File: src/rtl/ser_rx_pkg.sv
// Shared definitions for the serial receive sequencer: byte width default,
// receive state encoding and bit-counter width.
package ser_rx_pkg;

   localparam int unsigned BYTE_W_DEF = 8;
   localparam int unsigned CNT_W      = $clog2(BYTE_W_DEF);

   typedef enum logic {
      IDLE   = 1'b0,
      ACTIVE = 1'b1
   } rx_state_t;

endpackage

File: src/rtl/rx_byte_fifo.sv
// Synchronous byte FIFO with extra-MSB pointers; the output holds the last
// popped byte while empty.
module rx_byte_fifo #(
   parameter int unsigned DEPTH  = 4,
   parameter int unsigned BYTE_W = 8
) (
   input  logic                       inv_serclk,
   input  logic                       reset,
   input  logic                       push,
   input  logic [BYTE_W-1:0]          push_data,
   input  logic                       pop,
   output logic [BYTE_W-1:0]          pop_data,
   output logic                       full,
   output logic                       empty,
   output logic [$clog2(DEPTH):0]     level
);

   localparam int unsigned AW = $clog2(DEPTH);

   logic [AW:0]         r_wptr;
   logic [AW:0]         r_rptr;
   logic [BYTE_W-1:0]   r_mem [DEPTH];
   logic [BYTE_W-1:0]   r_hold;
   logic                w_do_pop;
   logic                w_do_push;

   assign empty     = (r_wptr == r_rptr);
   assign full      = (r_wptr[AW] != r_rptr[AW]) && (r_wptr[AW-1:0] == r_rptr[AW-1:0]);
   assign level     = r_wptr - r_rptr;
   assign w_do_pop  = pop & ~empty;
   // A push into a full FIFO still succeeds when a pop frees a slot this edge.
   assign w_do_push = push & (~full | w_do_pop);
   assign pop_data  = empty ? r_hold : r_mem[r_rptr[AW-1:0]];

   always_ff @(posedge inv_serclk or posedge reset) begin
      if (reset) begin
         r_wptr <= '0;
         r_rptr <= '0;
         r_hold <= '0;
      end else begin
         if (w_do_push) r_wptr <= r_wptr + 1'b1;
         if (w_do_pop) begin
            r_rptr <= r_rptr + 1'b1;
            r_hold <= r_mem[r_rptr[AW-1:0]];
         end
      end
   end

   always_ff @(posedge inv_serclk) begin
      if (w_do_push) r_mem[r_wptr[AW-1:0]] <= push_data;
   end

endmodule

File: src/rtl/ser_rx_ctrl.sv
// Receive sequencer for the serial shift-in register: shift enable, bit
// counting, byte capture into a FIFO, and sticky truncation/overflow status.
module ser_rx_ctrl
   import ser_rx_pkg::*;
#(
   parameter int unsigned DEPTH  = 4,
   parameter int unsigned BYTE_W = BYTE_W_DEF
) (
   input  logic                         inv_serclk,
   input  logic                         reset,
   input  logic                         cs_n,
   input  logic [BYTE_W-1:0]            sr_data,
   output logic                         sr_enable,
   output logic [BYTE_W-1:0]            rd_data,
   output logic                         rd_valid,
   input  logic                         rd_ready,
   output logic [$clog2(DEPTH+1)-1:0]   fifo_level,
   output logic                         overflow,
   output logic                         frame_err,
   input  logic                         clr_status
);

   localparam int unsigned CW = $clog2(BYTE_W);

   rx_state_t        r_state;
   rx_state_t        w_state_nxt;
   logic [CW-1:0]    r_bit_cnt;
   logic             r_byte_done;
   logic             r_overflow;
   logic             r_frame_err;
   logic             w_full;
   logic             w_empty;
   logic             w_pop;
   logic             w_ovf_set;
   logic             w_ferr_set;

   assign sr_enable = ~cs_n;
   assign rd_valid  = ~w_empty;
   assign w_pop     = ~w_empty & rd_ready;
   assign overflow  = r_overflow;
   assign frame_err = r_frame_err;

   always_ff @(posedge inv_serclk or posedge reset) begin
      if (reset) r_state <= IDLE;
      else       r_state <= w_state_nxt;
   end

   always_comb begin
      w_state_nxt = r_state;
      w_ferr_set  = 1'b0;
      w_ovf_set   = r_byte_done & w_full & ~w_pop;
      case (r_state)
         IDLE:   if (!cs_n) w_state_nxt = ACTIVE;
         ACTIVE: begin
            if (cs_n) begin
               w_state_nxt = IDLE;
               w_ferr_set  = (r_bit_cnt != '0);
            end
         end
         default: w_state_nxt = IDLE;
      endcase
   end

   always_ff @(posedge inv_serclk or posedge reset) begin
      if (reset) begin
         r_bit_cnt   <= '0;
         r_byte_done <= 1'b0;
         r_overflow  <= 1'b0;
         r_frame_err <= 1'b0;
      end else begin
         r_byte_done <= sr_enable && (r_bit_cnt == CW'(BYTE_W - 1));
         if (sr_enable) r_bit_cnt <= r_bit_cnt + 1'b1;
         else           r_bit_cnt <= '0;
         // Setting wins over a simultaneous clear.
         if (w_ovf_set)       r_overflow <= 1'b1;
         else if (clr_status) r_overflow <= 1'b0;
         if (w_ferr_set)      r_frame_err <= 1'b1;
         else if (clr_status) r_frame_err <= 1'b0;
      end
   end

   rx_byte_fifo #(
      .DEPTH  (DEPTH),
      .BYTE_W (BYTE_W)
   ) u_fifo (
      .inv_serclk (inv_serclk),
      .reset      (reset),
      .push       (r_byte_done),
      .push_data  (sr_data),
      .pop        (w_pop),
      .pop_data   (rd_data),
      .full       (w_full),
      .empty      (w_empty),
      .level      (fifo_level)
   );

endmodule

File: config.mk
export PLATFORM = ihp-sg13g2
export DESIGN_NAME = ser_rx_ctrl
export DESIGN_NICKNAME = d
export VERILOG_FILES = /design/src/rtl/ser_rx_pkg.sv /design/src/rtl/rx_byte_fifo.sv /design/src/rtl/ser_rx_ctrl.sv
export SDC_FILE = /design/constraint.sdc
export NUM_CORES = 1
export LEC_CHECK = 0
export ABC_AREA = 1
export BUFFER_PORTS_ARGS = -buffer_cell sg13g2_buf_1
export CAP_MARGIN = 10
export CORE_MARGIN = 20
export CORE_UTILIZATION = 35
export CTS_BUF_LIST = sg13g2_buf_4
export CTS_CLUSTER_SIZE = 7
export DETAILED_ROUTE_END_ITERATION = 8
export GPL_ROUTABILITY_DRIVEN = 0
export PLACE_DENSITY_LB_ADDON = 0.15
export SLEW_MARGIN = 20
export SYNTH_ARGS = -nofsm -noshare
export SYNTH_HDL_FRONTEND = slang
export SYNTH_SLANG_ARGS = --single-unit
File: constraint.sdc
create_clock -name inv_serclk -period 1.1 [get_ports inv_serclk]
set_clock_uncertainty 0.1 [all_clocks]
set_input_delay 0 -clock inv_serclk [delete_from_list [all_inputs] [get_ports inv_serclk]]
set_output_delay 0 -clock inv_serclk [all_outputs]
set_load 0.01 [all_outputs]
==> flow_summary.json, run 1 <==
{
  "status": "complete, but fails checks",
  "violations": "setup timing",
  "dr.pass1.iters": 4,
  "die_x_um": 158.2,
  "rsz0062_at_grt": "yes",
  "yosysSeqAreaShare_pct": 53.12,
  "die_h_um": 158.2,
  "synth_top_area_share_pct": 53.12,
  "start_util_pct": 36.65,
  "netlist_area_sq_um": 4888,
  "wl_per_cell_um": 22.42,
  "taps": 0,
  "max_freq_mhz": 804.3,
  "critPathTopFamily": "buffers and inverters",
  "ant_nets": 0,
  "grt_pass1_wl_mm": 15.63,
  "first_global_vias": 2481,
  "synth-main-ff-cell": "dfrbpq_1",
  "crit_arrival_ps": 1140,
  "root_buffer": "buf_4",
  "vias": 2336,
  "clock_path_buffers": 2,
  "die_area_sq_um": 25020,
  "synth_cell_types": 22,
  "area_growth_pct": 31.51,
  "cap_violations": 0,
  "p_leak_uw": 0.4606,
  "grt_max_degree": 9,
  "n_fill_cell": 831,
  "drt_wl_total_mm": 9.798,
  "layout_commonest_cell": "nand2_1",
  "wl_metal2_mm": 5.237,
  "route.metal3.wl_mm": 4.451,
  "io_pins": 28,
  "htreeDepth": 3,
  "vdd_drop_max_v": 0.01696,
  "diodes": 0,
  "finalCriticalPeriod_ps": 1243,
  "clock-sinks": 53,
  "io_buffers": 27,
  "drv_fanout": 0,
  "period_share_pct": 113.0,
  "p_per_area_nw_per_um2": 957.9,
  "clkTransAtPathRegs_ps": 60,
  "synthCells": 310,
  "cts_tree": "built",
  "slowest_stage": "dfrbpq_2",
  "dp_hpwl_mm": 7.135,
  "mostFrequentLayoutCells": "nand2_1, dfrbpq_1, buf_1",
  "criticalPathCategory": "reg -> out",
  "slew_violations": 0,
  "yosys.area.top_type": "dfrbpq_1",
  "rows": 30,
  "end_kind": "primary output",
  "antenna_found_initial": 0,
  "clkLatencyLatePin_ps": 240,
  "timing.final.ws_setup_ps": -143.3,
  "drt_iter0_drc": 73,
  "hold_viol": 0,
  "crit_start": "u_fifo.r_rptr[0]$_DFFE_PP0P_",
  "ys_warn_count": 1,
  "cp_num_buf_inv": 4,
  "tightest_slew_ps": 197.3,
  "drive_gt1_share_pct": 21.28,
  "crit_path_max_incr_delay_ps": 200,
  "dr_wl_metal4_um": 110,
  "power_uw": 6158,
  "whs_ps": 15.74,
  "synth-seq-cells": 53,
  "cp.required_ps": 1000,
  "fin_util_pct": 48.20,
  "cts_buffers": 9,
  "worstPathCellList": "xor2_1 > nor2_2 > buf_1 > nand2_2 > buf_8 > buf_16 > o21ai_1 > buf_2",
  "synth_area_per_cell_sq_um": 15.77,
  "grt.total_usage_pct": 5.589,
  "setup_violations": 52,
  "worstPathMaxFanout": 5,
  "relSlewSlack_pct": 92.13,
  "ys_top_cells_by_area": "dfrbpq_1, nand2_1, nand4_1",
  "cp-start-kind": "register",
  "core_area_sq_um": 13340,
  "via_per_inst": 5.346,
  "regToRegStartpoint": "u_fifo.r_rptr[0]$_DFFE_PP0P_",
  "hold_path.class": "in -> async",
  "drc": 0,
  "overflow": 0,
  "nets": 449
}
-- stage by stage --
step,TNS [ps],setup WS [ps],area (sq um),std cells
floorplan,0,7.467,5113,341
global placement,-3252,-143.8,5568,396
CTS,-1700,-152.9,6283,434
global route,-6858,-262.0,6428,437
detailed placement,-4535,-190.6,5568,396
finish,-2538,-143.3,6428,437
-- flip-flops by register name, summed over array words and instances, names as in the netlist --
| name | flops |
|---|---|
| u_fifo.r_wptr | 3 |
| u_fifo.r_mem | 32 |
| u_fifo.r_rptr | 3 |
| u_fifo.r_hold | 8 |
| frame_err | 1 |
| r_state | 1 |
| overflow | 1 |
| r_bit_cnt | 3 |
| r_byte_done | 1 |
-- final timing paths --
path	end	slack, ps	depth (start not counted)
setup / recovery	rd_data[5]	-140	8
hold / removal	u_fifo.r_wptr[1]$_DFFE_PP0P_	20	2
setup reg to reg	u_fifo.r_rptr[1]$_DFFE_PP0P_	-90	8
hold reg to reg	r_bit_cnt[0]$_DFF_PP0_	190	1
max in group asynchronous	r_state$_DFF_PP0_	620	3
min in group inv_serclk	r_bit_cnt[0]$_DFF_PP0_	190	1
-- logic make-up (layout without fill, tap and decap cells) --
family          count (synthesis)  count (layout)  synth area share [%]
xor+xnor                       10              10                 2.970
flops                          53              53                 53.12
simple gates                  175             175                 29.85
compound gates                 33              33                 6.416
other cells                     1              32                0.1485
buf+inv                        38             134                 7.499
-- layer usage --
metal	GRT usage [%]	part of all wire, %	up-vias
Metal2	13.45	53	1017
Metal3	9.347	45	26
Metal1	-	-	1293
Metal4	0	1.1	0
Metal5	0	0	-
-- worst reg2reg max path: stages (launching register included) --
cell and delay [ps]:
dfrbpq_2 210, xor2_1 140, nor2_2 60, buf_1 80
nand2_2 40, buf_1 110, nand2_2 90, buf_4 120
o21ai_1 110
-- repair_timing --
item	4_1_cts	5_1_grt
endpoints found under the setup margin	53	58
pin swaps	12	7
setup buffers	16	3
resized for setup	54	25
endpoints found under the hold margin	50	0
hold buffers	12	0
-- layout make-up --
cell class	count	area (sq um)	area share [%]
clock inverter	3	16.33	0.2540
sequential	53	2602	40.47
timing repair buffer	104	1292	20.10
clock buffer	9	130.6	2.032
multi-input combinational	218	2036	31.67
tie	32	232.2	3.613
inverter	18	119.8	1.863
-- power by group --
group          total, uW  switching, uW  internal [uW]
clock                749            438            311
sequential          3040           74.0           2970
combinational       2360           1170           1190
total               6160           1680           4480
-- Yosys cell counts, drive strengths merged (2+ instances only) --
cell type	count
nand3	13
xor2	5
nand4	32
inv	18
nor2b	2
a21oi	10
xnor2	5
a22oi	8
buf	20
dfrbpq	53
nor2	17
nand2	92
nand2b	17
nor3	2
o21ai	15
(Power assumes the default switching activity.)
==> run 2: changes to the inputs <==
Settings changed: SYNTH_HIERARCHICAL from default to 1.
==> run 2 against run 1 <==
The flow still finishes with violations (setup timing). Clock power is 2% lower. Final cell count rose by 4.1%. Worst setup slack lost 87 ps. Design area up 6.3%. First-iteration DRC count increased by 16%. Critical endpoint is now u_fifo/r_mem[2][6]$_DFFE_PP_.
==> flow_summary.json, run 2 <==
{
  "status": "complete, but fails checks",
  "violations": "setup timing",
  "grt_pass1_wl_mm": 15.49,
  "drc": 0,
  "wl_per_cell_um": 21.72,
  "synth_cell_types": 22,
  "vias": 2462,
  "drt_wl_total_mm": 9.883,
  "multi_input_area_sq_um": 2103,
  "core_area_sq_um": 13280,
  "area_growth_pct": 41.70,
  "clkTransAtPathRegs_ps": 50,
  "synth_area_per_cell_sq_um": 15.60,
  "htreeDepth": 3,
  "synth_top_area_share_pct": 53.86,
  "setup_violations": 57,
  "synthCells": 309,
  "combPwrFrac_pct": 39.5,
  "reg2reg_setup_slack_ps": -230,
  "rsz0062_at_grt": "yes",
  "critPathTopFamily": "simple AND/OR/NAND/NOR gates",
  "start_util_pct": 36.30,
  "cp_num_buf_inv": 4,
  "drt_iter0_drc": 85,
  "clock_path_buffers": 2,
  "grt_max_degree": 9,
  "pwr-share-clk_pct": 11.7,
  "netlist_area_sq_um": 4821,
  "criticalPathCategory": "reg -> reg",
  "first_global_vias": 2480,
  "layout.area.seq_sq_um": 2602,
  "tightest_slew_ps": 199.5,
  "mostFrequentLayoutCells": "nand2_2, buf_1, dfrbpq_1",
  "end_kind": "register",
  "final_cells": 455,
  "io_buffers": 27,
  "switching_share_pct": 26.28,
  "ant_nets": 0,
  "worstPathMaxFanout": 8,
  "cap_violations": 0,
  "p_int_uw": 4625,
  "cp-start-kind": "register",
  "vdd_drop_max_v": 0.01614,
  "crit_end": "u_fifo/r_mem[2][6]$_DFFE_PP_",
  "yosysSeqAreaShare_pct": 53.86,
  "drive_gt1_share_pct": 31.21,
  "root_buffer": "buf_4",
  "dp_slack_ps": -215.4,
  "hold_viol": 0,
  "crit_arrival_ps": 1340,
  "slowest_stage": "dfrbpq_2",
  "yosys.area.top_type": "dfrbpq_1",
  "p_switching_uw": 1649,
  "relSlewSlack_pct": 92.04,
  "max_freq_mhz": 752.0,
  "pwr-share-seq_pct": 48.8,
  "yosysMostFrequentCell": "nand2_1",
  "slew_violations": 0,
  "whs_ps": 17.56,
  "finalCriticalPeriod_ps": 1330,
  "synth-main-ff-cell": "dfrbpq_1",
  "dr.pass1.iters": 4,
  "r2r-end": "u_fifo/r_mem[2][6]$_DFFE_PP_",
  "period_share_pct": 120.9,
  "io_pins": 28,
  "worst-path-stages": 10,
  "crit_top_cell": "buf_4",
  "dp_cells": 414,
  "p_leak_uw": 0.4440,
  "layout_commonest_cell": "nand2_2",
  "largest_register_ffs": 32,
  "ys_warn_count": 4,
  "die_x_um": 157.4,
  "rows": 30,
  "antenna_found_initial": 0,
  "timing.final.ws_setup_ps": -229.8,
  "cts_tree": "built",
  "dp_hpwl_mm": 7.304,
  "overflow": 0,
  "taps": 0,
  "n_fill_cell": 794,
  "clkLatencyLatePin_ps": 240,
  "regToRegStartpoint": "u_fifo/r_rptr[0]$_DFFE_PP0P_",
  "die_h_um": 157.4,
  "via_per_inst": 5.411,
  "crit_path_max_incr_delay_ps": 210,
  "cp.required_ps": 1110,
  "drv_fanout": 0,
  "placedInstanceArea_sq_um": 5708,
  "diodes": 0,
  "p_per_area_nw_per_um2": 918.5,
  "crit_start": "u_fifo/r_rptr[0]$_DFFE_PP0P_",
  "clock-sinks": 53,
  "grt.total_usage_pct": 5.612,
  "worstPathCellList": "xor2_1 > nor3_2 > nor2b_2 > inv_2 > nand3_1 > buf_4 > buf_8 > buf_4 > nand4_1 > nand2_1",
  "rr_worst_depth": 10,
  "hold_path.class": "in -> async",
  "die_area_sq_um": 24760,
  "ys_top_cells_by_area": "dfrbpq_1, nand2_1, nand4_1",
  "synth-seq-cells": 53,
  "nets": 467,
  "postLayoutCellArea_sq_um": 6831,
  "power_uw": 6275,
  "netlist_top_cells_count": "nand2_1, dfrbpq_1, o21ai_1, nand4_1, inv_1",
  "cts_buffers": 9
}
run 2: worst min-delay path by stage:
stage                                         endpoint  depth (start not counted)  slack [ps]   from
after floorplan                              sr_enable                          1         -60   cs_n
after global placement           r_byte_done$_DFF_PP0_                          2          90   cs_n
after detailed placement         r_byte_done$_DFF_PP0_                          2          80   cs_n
after CTS                 u_fifo/r_rptr[0]$_DFFE_PP0P_                          2          10  reset
after global routing      u_fifo/r_rptr[0]$_DFFE_PP0P_                          2          30  reset
final                     u_fifo/r_rptr[0]$_DFFE_PP0P_                          2          20  reset
run 2: cell type report:
type                       count  share of cell area, %
sequential                    53                  38.09
tie                           32                  3.400
timing repair buffer         121                  23.13
clock buffer                   9                  1.912
inverter                      23                  2.444
multi-input combinational    214                  30.78
clock inverter                 3                 0.2390
run 2: power by group through the flow:
stage               clock, uW  combinational (uW)  sequential, uW
finish                    736                2480            3060
global route              837                2690            3080
CTS                       769                2340            3060
detailed placement          0                1640            3080
global placement            0                1640            3080
floorplan                   0                 896            3070
run 2: metrics by stage:
stage / util, % / setup TNS (ps)
floorplan: - / -8478
global placement: 42.98 / -6529
detailed placement: 42.98 / -7575
CTS: 50.31 / -8736
global route: 51.43 / -15000
finish: 51.43 / -9016
run 2: routing by layer:
| layer | vias to the layer above | wire [um] | GRT usage (%) | share of wire (%) |
|---|---|---|---|---|
| Metal5 | - | 0 | 0 | 0 |
| Metal4 | 0 | 268 | 0 | 2.7 |
| Metal3 | 56 | 4177 | 8.537 | 42 |
| Metal2 | 1067 | 5437 | 14.62 | 55 |
| Metal1 | 1339 | - | - | - |
run 2: logic make-up after synthesis:
family	after synthesis	synth area share (%)
other	1	0.1506
DFF	53	53.86
buffers and inverters	41	6.700
xor gates and xnor gates	9	2.710
and+or+nand+nor	160	27.82
AOI/OAI and AO/OA	45	8.764
run 2: timing repair:
action | CTS | global route
endpoints found under the setup margin | 57 | 57
cloned | 0 | 0
hold endpoints to repair | 39 | 0
setup buffers | 18 | 9
hold buffers | 10 | 0
pin swaps | 26 | 11
gates resized for setup | 105 | 23
run 2: worst register-to-register path: stages, from the launching register on:
cell and delay (ps):
dfrbpq_2 210, xor2_1 150, nor3_2 80, nor2b_2 70, inv_2 30, nand3_1 50, buf_4 120, buf_8 90
buf_4 90, nand4_1 130, nand2_1 70
==> run 3: changes to the inputs <==
Settings changed: CAP_MARGIN 10 to 20, CELL_PAD_IN_SITES_DETAIL_PLACEMENT from default to 1, CELL_PAD_IN_SITES_GLOBAL_PLACEMENT from default to 1.
==> run 3 against run 2 <==
Via count grew 3.9%. The flow still finishes with violations (setup timing). Highest routed layer is now Metal5. Combinational power is essentially flat. Die area is the same. Clock power grew 1%. Power grew 0.67%. Critical endpoint is now u_fifo/r_mem[0][2]$_DFFE_PP_.
==> flow_summary.json, run 3 (synthesis results as in run 2) <==
{
  "hold_path.class": "in -> async",
  "worstPathMaxFanout": 3,
  "cp_num_buf_inv": 4,
  "cap_violations": 0,
  "worstPathCellList": "xor2_1 > nor3_2 > nor2b_2 > inv_2 > nand3_1 > buf_4 > buf_1 > nand3_1 > buf_2 > nand2_2 > nand2_2",
  "grt_max_degree": 9,
  "die_x_um": 157.4,
  "clkLatencyLatePin_ps": 240,
  "start_util_pct": 36.30,
  "htreeDepth": 3,
  "area_growth_pct": 42.04,
  "cp-start-kind": "register",
  "finalCriticalPeriod_ps": 1402,
  "ant_nets": 0,
  "violations": "setup timing",
  "status": "complete, but fails checks",
  "cp.required_ps": 1130,
  "die_h_um": 157.4,
  "vias": 2559,
  "drt_wl_total_mm": 11.42,
  "p_int_uw": 4579,
  "dp_slack_ps": -314.1,
  "pwr-share-clk_pct": 11.8,
  "io_pins": 28,
  "combPwrFrac_pct": 39.5,
  "vdd_drop_max_v": 0.01504,
  "drive_gt1_share_pct": 34.33,
  "max_freq_mhz": 713.4,
  "wl_per_cell_um": 24.34,
  "criticalPathCategory": "reg -> reg",
  "grt_pass1_wl_mm": 17.29,
  "crit_arrival_ps": 1430,
  "antenna_found_initial": 0,
  "n_fill_cell": 930,
  "overflow": 0,
  "io_buffers": 27,
  "hold_viol": 0,
  "critPathTopFamily": "simple AND/OR/NAND/NOR gates",
  "die_area_sq_um": 24760,
  "largest_register_ffs": 32,
  "drv_fanout": 0,
  "taps": 0,
  "grt.total_usage_pct": 6.254,
  "mostFrequentLayoutCells": "nand2_2, buf_1, dfrbpq_1",
  "timing.final.ws_setup_ps": -301.7,
  "relSlewSlack_pct": 90.74,
  "slew_violations": 0,
  "cts_buffers": 9,
  "pwr-share-seq_pct": 48.7,
  "final_cells": 469,
  "layout_commonest_cell": "nand2_2",
  "p_leak_uw": 0.3992,
  "rsz0062_at_grt": "yes",
  "dr.pass1.iters": 4,
  "setup_violations": 58,
  "drt_iter0_drc": 111,
  "clock_path_buffers": 2,
  "dp_cells": 412,
  "dp_hpwl_mm": 7.945,
  "clock-sinks": 53,
  "clkTransAtPathRegs_ps": 50,
  "rows": 30,
  "switching_share_pct": 27.51,
  "drc": 0,
  "slowest_stage": "dfrbpq_2",
  "via_per_inst": 5.456,
  "first_global_vias": 2733,
  "cts_tree": "built",
  "tightest_slew_ps": 232.2,
  "end_kind": "register",
  "diodes": 0,
  "crit_path_max_incr_delay_ps": 220,
  "p_switching_uw": 1738,
  "period_share_pct": 127.4,
  "nets": 481,
  "root_buffer": "buf_4",
  "core_area_sq_um": 13280,
  "p_per_area_nw_per_um2": 922.5
}
==> run 3: through the flow <==
| stage | utilization [%] | setup TNS (ps) | area (sq um) | total power [uW] | hold WS [ps] |
|---|---|---|---|---|---|
| floorplan | - | -8478 | 5051 | 3970 | -57.49 |
| global placement | 42.23 | -8847 | 5608 | 4598 | 102.1 |
| detailed placement | 42.23 | -10610 | 5608 | 4634 | 106.0 |
| CTS | 49.30 | -10130 | 6548 | 5920 | 26.98 |
| global route | 51.56 | -17690 | 6848 | 6644 | 30.96 |
| finish | 51.56 | -13270 | 6848 | 6317 | 38.12 |
==> run 3: timing repair <==
action,in CTS,in global routing
pin swaps,22,28
hold buffers,10,0
setup endpoints to repair,57,58
endpoints found under the hold margin,39,0
setup buffers,33,37
resized for setup,97,45
==> run 3: power groups by stage <==
stage,clock [uW],sequential (uW),combinational [uW]
after floorplan,0,3070,896
after global placement,0,3080,1520
after detailed placement,0,3090,1550
after CTS,779,3070,2070
after global routing,841,3090,2720
final,743,3080,2500
==> run 3: worst paths after layout <==
| kind | startpoint | endpoint | slack, ps | depth (start not counted) |
|---|---|---|---|---|
| min reg2reg | u_fifo/r_mem[1][0]$_DFFE_PP_ | u_fifo/r_mem[1][0]$_DFFE_PP_ | 190 | 2 |
| min | reset | u_fifo/r_rptr[2]$_DFFE_PP0P_ | 40 | 2 |
| max | u_fifo/r_rptr[1]$_DFFE_PP0P_ | u_fifo/r_mem[0][2]$_DFFE_PP_ | -300 | 11 |
| max in group asynchronous | reset | u_fifo/r_hold[2]$_DFFE_PP0P_ | 680 | 3 |
| min in group inv_serclk | rd_ready | u_fifo/r_rptr[0]$_DFFE_PP0P_ | 130 | 7 |
| max reg2reg | u_fifo/r_rptr[1]$_DFFE_PP0P_ | u_fifo/r_mem[0][2]$_DFFE_PP_ | -300 | 11 |
==> run 3: area by class of cell <==
| cell class | count | area, sq um | share of cell area [%] |
|---|---|---|---|
| clock buffers | 9 | 130.6 | 1.908 |
| clock inverters | 3 | 16.33 | 0.2385 |
| inverters | 23 | 154.2 | 2.252 |
| multi-input cells | 214 | 2146 | 31.35 |
| flip-flops and latches | 53 | 2604 | 38.02 |
| tie cells | 32 | 232.2 | 3.392 |
| repair buffers | 135 | 1564 | 22.84 |
==> run 3: routing by layer <==
layer | routed length, um | track usage [%] | up-vias
Metal1 | - | - | 1363
Metal2 | 6793 | 16.46 | 1156
Metal5 | 4 | 0 | -
Metal4 | 211 | 0 | 2
Metal3 | 4409 | 9.387 | 38
